==> config.mk <==
export PLATFORM = ihp-sg13g2
export DESIGN_NAME = binary_div_16_seq_bi_flat
export DESIGN_NICKNAME = d
export VERILOG_FILES = /design/src/rtl/binary_div_16_seq_bi_if.sv /design/src/rtl/binary_div_16_seq_bi.sv /design/src/flat_wrapper.sv
export SDC_FILE = /design/constraint.sdc
export NUM_CORES = 1
export LEC_CHECK = 0
export ABC_AREA = 1
export BUFFER_PORTS_ARGS = -buffer_cell sg13g2_buf_4
export CAP_MARGIN = 10
export CORE_ASPECT_RATIO = 1.25
export CORE_MARGIN = 24
export CORE_UTILIZATION = 40
export CTS_CLUSTER_SIZE = 5
export DETAILED_ROUTE_END_ITERATION = 7
export GPL_ROUTABILITY_DRIVEN = 1
export PLACE_DENSITY = 0.58
export SYNTH_ARGS = -nofsm -noshare
export SYNTH_HDL_FRONTEND = slang
export SYNTH_SLANG_ARGS = --single-unit
==> constraint.sdc <==
create_clock -name clk -period 3.35 [get_ports clk]
set_input_delay 0.335 -clock clk [delete_from_list [all_inputs] [get_ports clk]]
set_output_delay 0.335 -clock clk [all_outputs]
set_load 0.05 [all_outputs]
==> src/rtl/binary_div_16_seq_bi_if.sv <==
// -----------------------------------------------------------------------------
// binary_div_16_seq_bi_if
// Handshake and operand/result bundle for the sequential signed divider.
//   en       : clock enable; when low the divider holds every register
//   start    : request, sampled only while the divider is idle
//   A / B    : signed dividend (DW) / signed divisor (VW)
//   Q / R    : signed quotient (DW) / signed remainder (VW)
//   busy     : operation in progress
//   done     : one-cycle completion pulse
//   div_zero : last result had a zero divisor
//   ovf      : last result overflowed (most-negative dividend / -1)
// master = requester side, slave = divider side.
// -----------------------------------------------------------------------------
interface binary_div_16_seq_bi_if #(
  parameter int DW = 31,
  parameter int VW = 16
);
  logic                 en;
  logic                 start;
  logic signed [DW-1:0] A;
  logic signed [VW-1:0] B;
  logic signed [DW-1:0] Q;
  logic signed [VW-1:0] R;
  logic                 busy;
  logic                 done;
  logic                 div_zero;
  logic                 ovf;

  modport master (
    output en, start, A, B,
    input  Q, R, busy, done, div_zero, ovf
  );

  modport slave (
    input  en, start, A, B,
    output Q, R, busy, done, div_zero, ovf
  );
endinterface

==> src/rtl/binary_div_16_seq_bi.sv <==
// -----------------------------------------------------------------------------
// binary_div_16_seq_bi
// Sequential signed radix-2 restoring divider (inverse of the 16-bit signed
// multiplier). One quotient bit per enabled clock; result truncates toward
// zero and the remainder carries the sign of the dividend.
// Ports:
//   clk   : system clock, rising edge
//   rst_n : asynchronous active-low reset
//   bus   : binary_div_16_seq_bi_if.slave (en/start/A/B in, Q/R/flags out)
// Latency: done is high in the cycle after the (DW+2)-th enabled edge that
// follows the accepting edge, for every operand including the special cases.
// -----------------------------------------------------------------------------
module binary_div_16_seq_bi #(
  parameter int DW = 31,
  parameter int VW = 16
) (
  input  logic                       clk,
  input  logic                       rst_n,
  binary_div_16_seq_bi_if.slave      bus
);

  localparam int CW = $clog2(DW + 1);
  localparam logic signed [DW-1:0] A_MIN = {1'b1, {(DW-1){1'b0}}};

  typedef enum logic [1:0] {
    S_IDLE,
    S_CALC,
    S_FIX,
    S_DONE
  } state_t;

  // Magnitudes are held unsigned so that -2^(N-1) converts without loss.
  function automatic logic [DW-1:0] abs_dvd(input logic signed [DW-1:0] v);
    logic [DW-1:0] u;
    u = v;
    return v[DW-1] ? (~u + 1'b1) : u;
  endfunction

  function automatic logic [VW-1:0] abs_div(input logic signed [VW-1:0] v);
    logic [VW-1:0] u;
    u = v;
    return v[VW-1] ? (~u + 1'b1) : u;
  endfunction

  function automatic logic signed [DW-1:0] sign_q(input logic [DW-1:0] mag,
                                                  input logic        neg);
    return neg ? $signed(~mag + 1'b1) : $signed(mag);
  endfunction

  function automatic logic signed [VW-1:0] sign_r(input logic [VW-1:0] mag,
                                                  input logic        neg);
    return neg ? $signed(~mag + 1'b1) : $signed(mag);
  endfunction

  state_t               r_state;
  logic [CW-1:0]        r_cnt;
  logic [DW-1:0]        r_dvd;     // dividend magnitude, quotient bits shift in at LSB
  logic [VW-1:0]        r_rem;     // partial remainder magnitude (< |B|)
  logic [VW-1:0]        r_div;     // divisor magnitude
  logic                 r_neg_q;
  logic                 r_neg_r;
  logic                 r_zero;
  logic                 r_ovf_c;
  logic [VW-1:0]        r_a_lo;    // remainder returned on divide-by-zero
  logic signed [DW-1:0] r_q;
  logic signed [VW-1:0] r_r;
  logic                 r_busy;
  logic                 r_done;
  logic                 r_div_zero;
  logic                 r_ovf;

  logic [VW:0]          w_shift;
  logic                 w_ge;
  logic [VW-1:0]        w_diff;
  logic [VW-1:0]        w_rem_nxt;

  // Restoring step: the shifted remainder is VW+1 bits wide for the compare;
  // after a successful subtract the result is below |B| and fits VW bits.
  assign w_shift   = {r_rem, r_dvd[DW-1]};
  assign w_ge      = (w_shift >= {1'b0, r_div});
  assign w_diff    = w_shift[VW-1:0] - r_div;
  assign w_rem_nxt = w_ge ? w_diff : w_shift[VW-1:0];

  always_ff @(posedge clk or negedge rst_n) begin
    if (!rst_n) begin
      r_state    <= S_IDLE;
      r_cnt      <= '0;
      r_dvd      <= '0;
      r_rem      <= '0;
      r_div      <= '0;
      r_neg_q    <= 1'b0;
      r_neg_r    <= 1'b0;
      r_zero     <= 1'b0;
      r_ovf_c    <= 1'b0;
      r_a_lo     <= '0;
      r_q        <= '0;
      r_r        <= '0;
      r_busy     <= 1'b0;
      r_done     <= 1'b0;
      r_div_zero <= 1'b0;
      r_ovf      <= 1'b0;
    end else if (bus.en) begin
      case (r_state)
        S_IDLE: begin
          r_done <= 1'b0;
          if (bus.start) begin
            r_dvd   <= abs_dvd(bus.A);
            r_div   <= abs_div(bus.B);
            r_rem   <= '0;
            r_neg_q <= bus.A[DW-1] ^ bus.B[VW-1];
            r_neg_r <= bus.A[DW-1];
            r_zero  <= (bus.B == '0);
            r_ovf_c <= (bus.A == A_MIN) && (bus.B == '1);
            r_a_lo  <= bus.A[VW-1:0];
            r_cnt   <= CW'(DW);
            r_busy  <= 1'b1;
            r_state <= S_CALC;
          end
        end

        S_CALC: begin
          r_rem <= w_rem_nxt;
          r_dvd <= {r_dvd[DW-2:0], w_ge};
          r_cnt <= r_cnt - 1'b1;
          if (r_cnt == CW'(1)) begin
            r_state <= S_FIX;
          end
        end

        S_FIX: begin
          // Special cases override the datapath result but keep the latency.
          if (r_zero) begin
            r_q        <= '1;
            r_r        <= $signed(r_a_lo);
            r_div_zero <= 1'b1;
            r_ovf      <= 1'b0;
          end else if (r_ovf_c) begin
            r_q        <= A_MIN;
            r_r        <= '0;
            r_div_zero <= 1'b0;
            r_ovf      <= 1'b1;
          end else begin
            r_q        <= sign_q(r_dvd, r_neg_q);
            r_r        <= sign_r(r_rem, r_neg_r);
            r_div_zero <= 1'b0;
            r_ovf      <= 1'b0;
          end
          r_state <= S_DONE;
        end

        S_DONE: begin
          r_done  <= 1'b1;
          r_busy  <= 1'b0;
          r_state <= S_IDLE;
        end

        default: begin
          r_state <= S_IDLE;
        end
      endcase
    end
  end

  assign bus.Q        = r_q;
  assign bus.R        = r_r;
  assign bus.busy     = r_busy;
  assign bus.done     = r_done;
  assign bus.div_zero = r_div_zero;
  assign bus.ovf      = r_ovf;

endmodule

==> src/flat_wrapper.sv <==
// flat-port wrapper written by rule: the top's interface ports become plain ports
module binary_div_16_seq_bi_flat 
#(
  parameter int DW = 31,
  parameter int VW = 16
)
  (clk, rst_n, bus_en, bus_start, bus_A, bus_B, bus_Q, bus_R, bus_busy, bus_done, bus_div_zero, bus_ovf);
  binary_div_16_seq_bi_if #(.DW(DW), .VW(VW)) bus_i ();
  input  logic clk;
  input  logic rst_n;
  input wire logic [$bits(bus_i.en)-1:0] bus_en;
  input wire logic [$bits(bus_i.start)-1:0] bus_start;
  input wire logic [$bits(bus_i.A)-1:0] bus_A;
  input wire logic [$bits(bus_i.B)-1:0] bus_B;
  output wire logic [$bits(bus_i.Q)-1:0] bus_Q;
  output wire logic [$bits(bus_i.R)-1:0] bus_R;
  output wire logic [$bits(bus_i.busy)-1:0] bus_busy;
  output wire logic [$bits(bus_i.done)-1:0] bus_done;
  output wire logic [$bits(bus_i.div_zero)-1:0] bus_div_zero;
  output wire logic [$bits(bus_i.ovf)-1:0] bus_ovf;
  assign bus_i.en = bus_en;
  assign bus_i.start = bus_start;
  assign bus_i.A = bus_A;
  assign bus_i.B = bus_B;
  assign bus_Q = bus_i.Q;
  assign bus_R = bus_i.R;
  assign bus_busy = bus_i.busy;
  assign bus_done = bus_i.done;
  assign bus_div_zero = bus_i.div_zero;
  assign bus_ovf = bus_i.ovf;
  binary_div_16_seq_bi #(.DW(DW), .VW(VW)) u_core (.clk(clk), .rst_n(rst_n), .bus(bus_i));
endmodule
==> impl_metrics.csv, run 1 <==
group,metric,value,unit
critical_path,worstSetupPathType,"flop to flop",
route,drtAntennaViolNets,0,
critical_path,reg2reg_to,"u_core.bus.Q[30]$_DFFE_PN0P_",
power,leakage,1310,nW
grt,gr-total-overflow,0,
grt,antenna_found_initial,0,
sta,setup_viol,0,
clock_tree,cts_made_buffers,49,
synth,synth_most_common_cell,"nand2_1",
grt,grt_first_pass_wirelength,50300,microns
critical_path,cp-startpoint,"u_core.r_dvd[1]$_DFFE_PN0P_",
synth,yosys-top-cells-area,"dfrbpq_1, nand2_1, o21ai_1",
route,wl_metal3,12600,microns
synth,synth.top_cell.area_share,44.3,%
synth,yosysWarnings,1,
route,routed_via_density,5.83,
route,metal2_length,18500,microns
critical_path,rrSetupSlack,1.01,ns
placement,portBuffers,101,
floorplanning,ios,102,
route,dr_wl_metal4,998,microns
finish,nets,1357,
finish,area_growth,20.0,%
sta,tightestPinTransition,0.431,ns
grt,busiest_layer,"Metal2",
floorplanning,dieWidth,225,microns
synth,synth_fp_nets,1169,
route,drt_iter0_drc,385,
synth,yosys.cell_types.count,31,
grt,grt_max_degree,17,
run_status,violations,"max-fanout violations",
finish,n_antenna_cell,0,
floorplanning,tap_cells,0,
synth,synth_compound_area_share,16.9,%
floorplanning,start_util,41.1,%
critical_path,worst_ep_required_time,3.59,ns
clock_tree,cts_root_buf,"buf_8",
sta,drv_fanout,1,
flow_run,cap_violations,0,
synth,synth_seq_cells,141,
route,wl_per_cell,24.3,microns
sta,fin_crit_sh,69.8,%
synth,synth-xor-area-share,6.24,%
clock_tree,h-tree-depth,5,
run_status,outcome,"finished with violations",
route,drt_first_pass_iters,5,
clock_tree,clk_pin_slew,0.03,ns
floorplanning,core,0.0380,sq mm
clock_tree,clk_latency,0.37,ns
placement,place.gp.congestion,0.514,
placement,placedCellCount,1255,
sta,fmax,0.427,GHz
synth,synth_cells,1118,
grt,use_metal4,0.0721,%
synth,synth_comb_area_leader,"simple AND/OR/NAND/NOR gates",
clock_tree,tritoncts,"done",
synth,yosys.area_share.simple,23.9,%
grt,grt_use_metal3,10.2,%
finish,fin_cells,1317,
floorplanning,fp.dieH,269,microns
floorplanning,rows,57,
grt,grt_usage,7.14,%
power,p_per_area,457,mW/mm^2
sta,rsz0062_at_grt,"no",
finish,drive_above_1_share,15.3,%
route,drcViolationCount,0,
power,vdd_drop_max,12300,uV
sta,period_needed,2.34,ns
synth,synth-main-ff-cell,"dfrbpq_1",
route,finalWirelength,32000,microns
clock_tree,hold_buffers,0,
critical_path,r2r_cells,19,
clock_tree,cts_buffer_depth,3,
critical_path,worstPathArrival,2.58,ns
critical_path,cp_max_fo,4,
placement,dp_hpwl,26500,microns
synth,synth_area_per_cell,13.9,sq um
finish,fin_util,49.3,%
sta,finalClockSkew,0.00633,ns
clock_tree,ctsResizeCount,0,
critical_path,reg2reg_from,"u_core.r_dvd[1]$_DFFE_PN0P_",
sta,drv_slew,0,
synth,netlist_area,0.0156,sq mm
sta,slew_headroom,82.8,%
synth,muxShareOfSynthArea,0.466,%
grt,grt_pass1_vias,7588,
critical_path,worstSetupEndpoint,"u_core.bus.Q[30]$_DFFE_PN0P_",
synth,yosys.area.top_type,"dfrbpq_1",
critical_path,critPathLaunchType,"flop",
clock_tree,cts.sinks,141,
route,num_vias,7681,
clock_tree,cts_setup_buffers,0,
grt,grt_util_metal2,19.3,%
min_path,hold_class,"primary input to flop",
synth,yosysSeqAreaShare,44.3,%
sta,totalNegativeSetupSlack,0,ns
sta,hold_viol,0,
critical_path,worstSetupEndpointType,"flop",
synth,synth_common_cells,"nand2_1, dfrbpq_1, o21ai_1, a21oi_1, inv_1",
floorplanning,die_area,0.0604,sq mm
finish,nFillCells,2271,
layer usage:
layer	vias to the layer above	share of wire, %
Metal5	-	0
Metal4	0	3.1
Metal3	156	39
Metal2	3319	58
Metal1	4206	-
logic make-up after synthesis:
| group | Yosys count |
|---|---|
| xor+xnor | 67 |
| compound gates | 284 |
| simple gates | 443 |
| mux | 4 |
| flops | 141 |
| buf+inv | 179 |
per-stage QoR:
stage | total power, W | cell area (sq um) | hold WS (ns) | setup WS, ns
2_1_floorplan | 0.00569 | 15600 | 0.279 | 1.32
3_3_place_gp | 0.00653 | 17100 | 0.285 | 0.838
3_5_place_dp | 0.00656 | 17100 | 0.287 | 0.811
4_1_cts | 0.00861 | 18700 | 0.120 | 1.01
5_1_grt | 0.00906 | 18700 | 0.115 | 0.739
6_report | 0.00854 | 18700 | 0.135 | 1.01
cell type report:
type | count | area [sq um] | share of cell area [%]
flip-flops and latches | 141 | 6910 | 36.9
repair buffers | 200 | 2180 | 11.7
clock buffers | 49 | 1500 | 8.04
inverters | 116 | 651 | 3.48
multi-input cells | 798 | 7400 | 39.5
clock inverters | 13 | 70.8 | 0.378
power breakdown:
part           total, W  internal, W  switching (W)
Combinational   0.00286      0.00107        0.00179
Clock           0.00203      0.00143       0.000601
Sequential      0.00366      0.00330       0.000359
Total           0.00854      0.00580        0.00275
placed cells by master (no fill, tap or decap), types with 4 or more instances in the layout:
cell / instances
nor2_1: 89
xnor2_1: 54
nor3_1: 11
buf_8: 33
dfrbpq_1: 141
nor2_2: 19
nand2b_1: 17
a22oi_1: 20
nand3b_1: 10
buf_4: 101
inv_1: 120
nand3_1: 81
nor2b_1: 10
a21o_1: 4
buf_16: 16
nand4_1: 15
xor2_1: 13
mux2_1: 4
buf_1: 99
o21ai_1: 130
nand2_2: 18
inv_2: 8
a21oi_1: 129
nand2_1: 165
state kept, by name, indices dropped and copies added (netlist names):
name	cells
u_core.bus.Q	31
u_core.bus.R	16
u_core.bus.busy	1
u_core.bus.div_zero	1
u_core.bus.done	1
u_core.bus.ovf	1
u_core.r_a_lo	16
u_core.r_cnt	5
u_core.r_div	16
u_core.r_dvd	31
u_core.r_neg_q	1
u_core.r_neg_r	1
u_core.r_ovf_c	1
u_core.r_rem	16
u_core.r_state	2
u_core.r_zero	1
critical path: stages, from the launching register on:
cell and delay, ns:
dfrbpq_1 0.19, nor2_2 0.12, nand3_1 0.18, nor2_2 0.11, nand2_2 0.08, nor2_2 0.10, nand3_1 0.12, nor2_2 0.11
nand2_2 0.08, nor2_2 0.07, nand2_2 0.08, nor2_2 0.12, nand2_2 0.07, nor2_2 0.09, nand2_2 0.09, nor2_2 0.09
nand2_2 0.09, o21ai_1 0.21, xnor2_1 0.14, a22oi_1 0.07
how the worst min path moves through the flow:
stage               slack [ns]                         from                             to  cells after the start
floorplan                 0.28    u_core.r_zero$_DFFE_PN0P_      u_core.r_zero$_DFFE_PN0P_                      2
global placement          0.28  u_core.bus.done$_DFFE_PN0P_    u_core.bus.done$_DFFE_PN0P_                      2
detailed placement        0.29  u_core.bus.done$_DFFE_PN0P_    u_core.bus.done$_DFFE_PN0P_                      2
CTS                       0.12                     bus_B[0]    u_core.r_div[0]$_DFFE_PN0P_                      3
global route              0.11                       bus_en  u_core.r_state[1]$_DFFE_PN0P_                      2
finish                    0.14                       bus_en  u_core.r_state[1]$_DFFE_PN0P_                      2
No activity file was read; power rests on OpenSTA's default activity.
==> inputs of run 2 (changes only) <==
clock period = 2.2 ns   (was 3.35 ns; I/O delays follow)
==> impl_metrics.csv, run 2 (same netlist as run 1, synthesis figures left out) <==
group,metric,value,unit
run_status,outcome,"finished with violations",
run_status,violations,"max-fanout violations",
sta,hold_viol,0,
sta,tightestPinTransition,0.347,ns
grt,gr-total-overflow,0,
critical_path,crit_chain,"nor2_2 -> nand3_1 -> nor2_2 -> nand2_2 -> nor2_2 -> nand3_1 -> nor2_2 -> nand2_2 -> nor2_2 -> nand2_2 -> nor2_2 -> buf_1 -> nand2_2 -> nor2_2 -> nand2_2 -> nor2_2 -> nand2_2 -> o21ai_1 -> xnor2_1 -> a22oi_1",
floorplanning,rows,57,
finish,layout_commonest_cell,"nand2_1",
critical_path,critPathLaunchType,"flop",
clock_tree,cts.sinks,141,
floorplanning,start_util,41.1,%
critical_path,crit_path_max_incr_delay,0.18,ns
min_path,hold_class,"primary input to flop",
floorplanning,tap_cells,0,
clock_tree,clk_latency,0.37,ns
route,drcViolationCount,0,
clock_tree,tritoncts,"done",
route,drt_iter0_drc,373,
sta,fmax,0.462,GHz
critical_path,cpLargestDelayFamily,"simple AND/OR/NAND/NOR gates",
sta,setup_viol,0,
finish,area_growth,24.3,%
finish,fin_area,0.0194,sq mm
sta,drv_slew,0,
route,routed_via_density,5.72,
route,finalWirelength,33100,microns
sta,totalNegativeSetupSlack,0,ns
critical_path,rrSetupSlack,0.04,ns
critical_path,worstPathArrival,2.40,ns
finish,drive_above_1_share,17.2,%
clock_tree,h-tree-depth,5,
clock_tree,hold_buffers,0,
clock_tree,cts_buffer_depth,3,
finish,fin_cells,1384,
route,wl_per_cell,23.9,microns
critical_path,crit_slowest_cell,"dfrbpq_2",
sta,period_needed,2.16,ns
sta,fin_ws,0.0362,ns
grt,antenna_found_initial,0,
clock_tree,clk_pin_slew,0.03,ns
clock_tree,cts_root_buf,"buf_8",
grt,grt_first_pass_wirelength,52000,microns
grt,grt_usage,7.34,%
critical_path,cp_num_buf_inv,1,
floorplanning,dieWidth,225,microns
sta,finalClockSkew,0.00696,ns
floorplanning,fp.dieH,269,microns
floorplanning,ios,102,
critical_path,worst_ep_required_time,2.44,ns
floorplanning,core,0.0380,sq mm
placement,preCtsSetupSlack,-0.0995,ns
power,p_per_area,685,mW/mm^2
power,p_total,0.0133,W
route,num_vias,7920,
route,drtAntennaViolNets,0,
finish,nets,1424,
finish,nFillCells,2313,
critical_path,worstSetupPathType,"flop to flop",
power,vdd_drop_max,15800,uV
sta,rsz0062_at_grt,"yes",
critical_path,worstSetupEndpointType,"flop",
placement,placed_area,0.0175,sq mm
sta,drv_fanout,1,
route,drt_first_pass_iters,4,
placement,portBuffers,101,
flow_run,cap_violations,0,
critical_path,cp_max_fo,4,
grt,grt_pass1_vias,7741,
floorplanning,die_area,0.0604,sq mm
critical_path,cpMostUsedCell,"nor2_2",
placement,dp_hpwl,26800,microns
placement,place.gp.congestion,0.508,
sta,fin_crit_sh,98.4,%
finish,n_antenna_cell,0,
finish,layout_common_cells,"nand2_1, buf_1, dfrbpq_1",
sta,slew_headroom,86.2,%
power,leakage,1270,nW
clock_tree,cts_made_buffers,49,
grt,grt_max_degree,17,
placement,placedCellCount,1299,
==> run 2: cell types whose count changed in the layout (fill, tap and decap cells not counted), moves of 4 or more <==
| cell | previous run | this run |
|---|---|---|
| nand2_1 | 165 | 161 |
| a21oi_1 | 129 | 125 |
| a21oi_2 | 1 | 5 |
| buf_2 | 0 | 12 |
| buf_8 | 33 | 37 |
| buf_1 | 99 | 147 |
| nand2_2 | 18 | 22 |
==> run 2: layer usage <==
metal | wire, microns | track usage, % | vias up
Metal4 | 901 | 0 | 0
Metal1 | - | - | 4335
Metal2 | 19600 | 20.4 | 3454
Metal3 | 12600 | 10.1 | 131
Metal5 | 0 | 0 | -
==> run 2: where the power goes <==
group          total [W]  internal, W  switching (W)
clock network    0.00310      0.00217       0.000932
registers        0.00557      0.00503       0.000540
logic            0.00460      0.00178        0.00281
==> run 2: timing repair <==
action / 4_1_cts / 5_1_grt
setup endpoints to repair: 0 / 28
setup buffers: 0 / 23
resized for setup: 0 / 24
hold endpoints to repair: 0 / 0
==> run 2: metrics by stage <==
stage               utilization, %  hold slack, ns
global route                  51.0          0.0108
global placement              46.2           0.281
finish                        51.0          0.0228
CTS                           50.4         0.00283
detailed placement            46.2           0.290
floorplan                        -           0.279
==> run 2: final timing paths <==
kind	from	end	cells after the start
min	bus_en	u_core.r_state[1]$_DFFE_PN0P_	2
min in group asynchronous	rst_n	u_core.r_dvd[29]$_DFFE_PN0P_	1
max in group asynchronous	rst_n	u_core.r_neg_r$_DFFE_PN0P_	4
min reg2reg	u_core.bus.done$_DFFE_PN0P_	u_core.bus.done$_DFFE_PN0P_	2
max	u_core.r_dvd[0]$_DFFE_PN0P_	u_core.bus.Q[30]$_DFFE_PN0P_	20
max reg2reg	u_core.r_dvd[0]$_DFFE_PN0P_	u_core.bus.Q[30]$_DFFE_PN0P_	20
==> run 2: layout make-up <==
class                      instances  area, sq um  share of cell area [%]
inverter                         116          655                    3.38
clock inverter                    13         70.8                   0.365
timing repair buffer             267         2780                    14.3
clock buffer                      49         1500                    7.76
sequential                       141         6910                    35.7
multi-input combinational        798         7450                    38.5
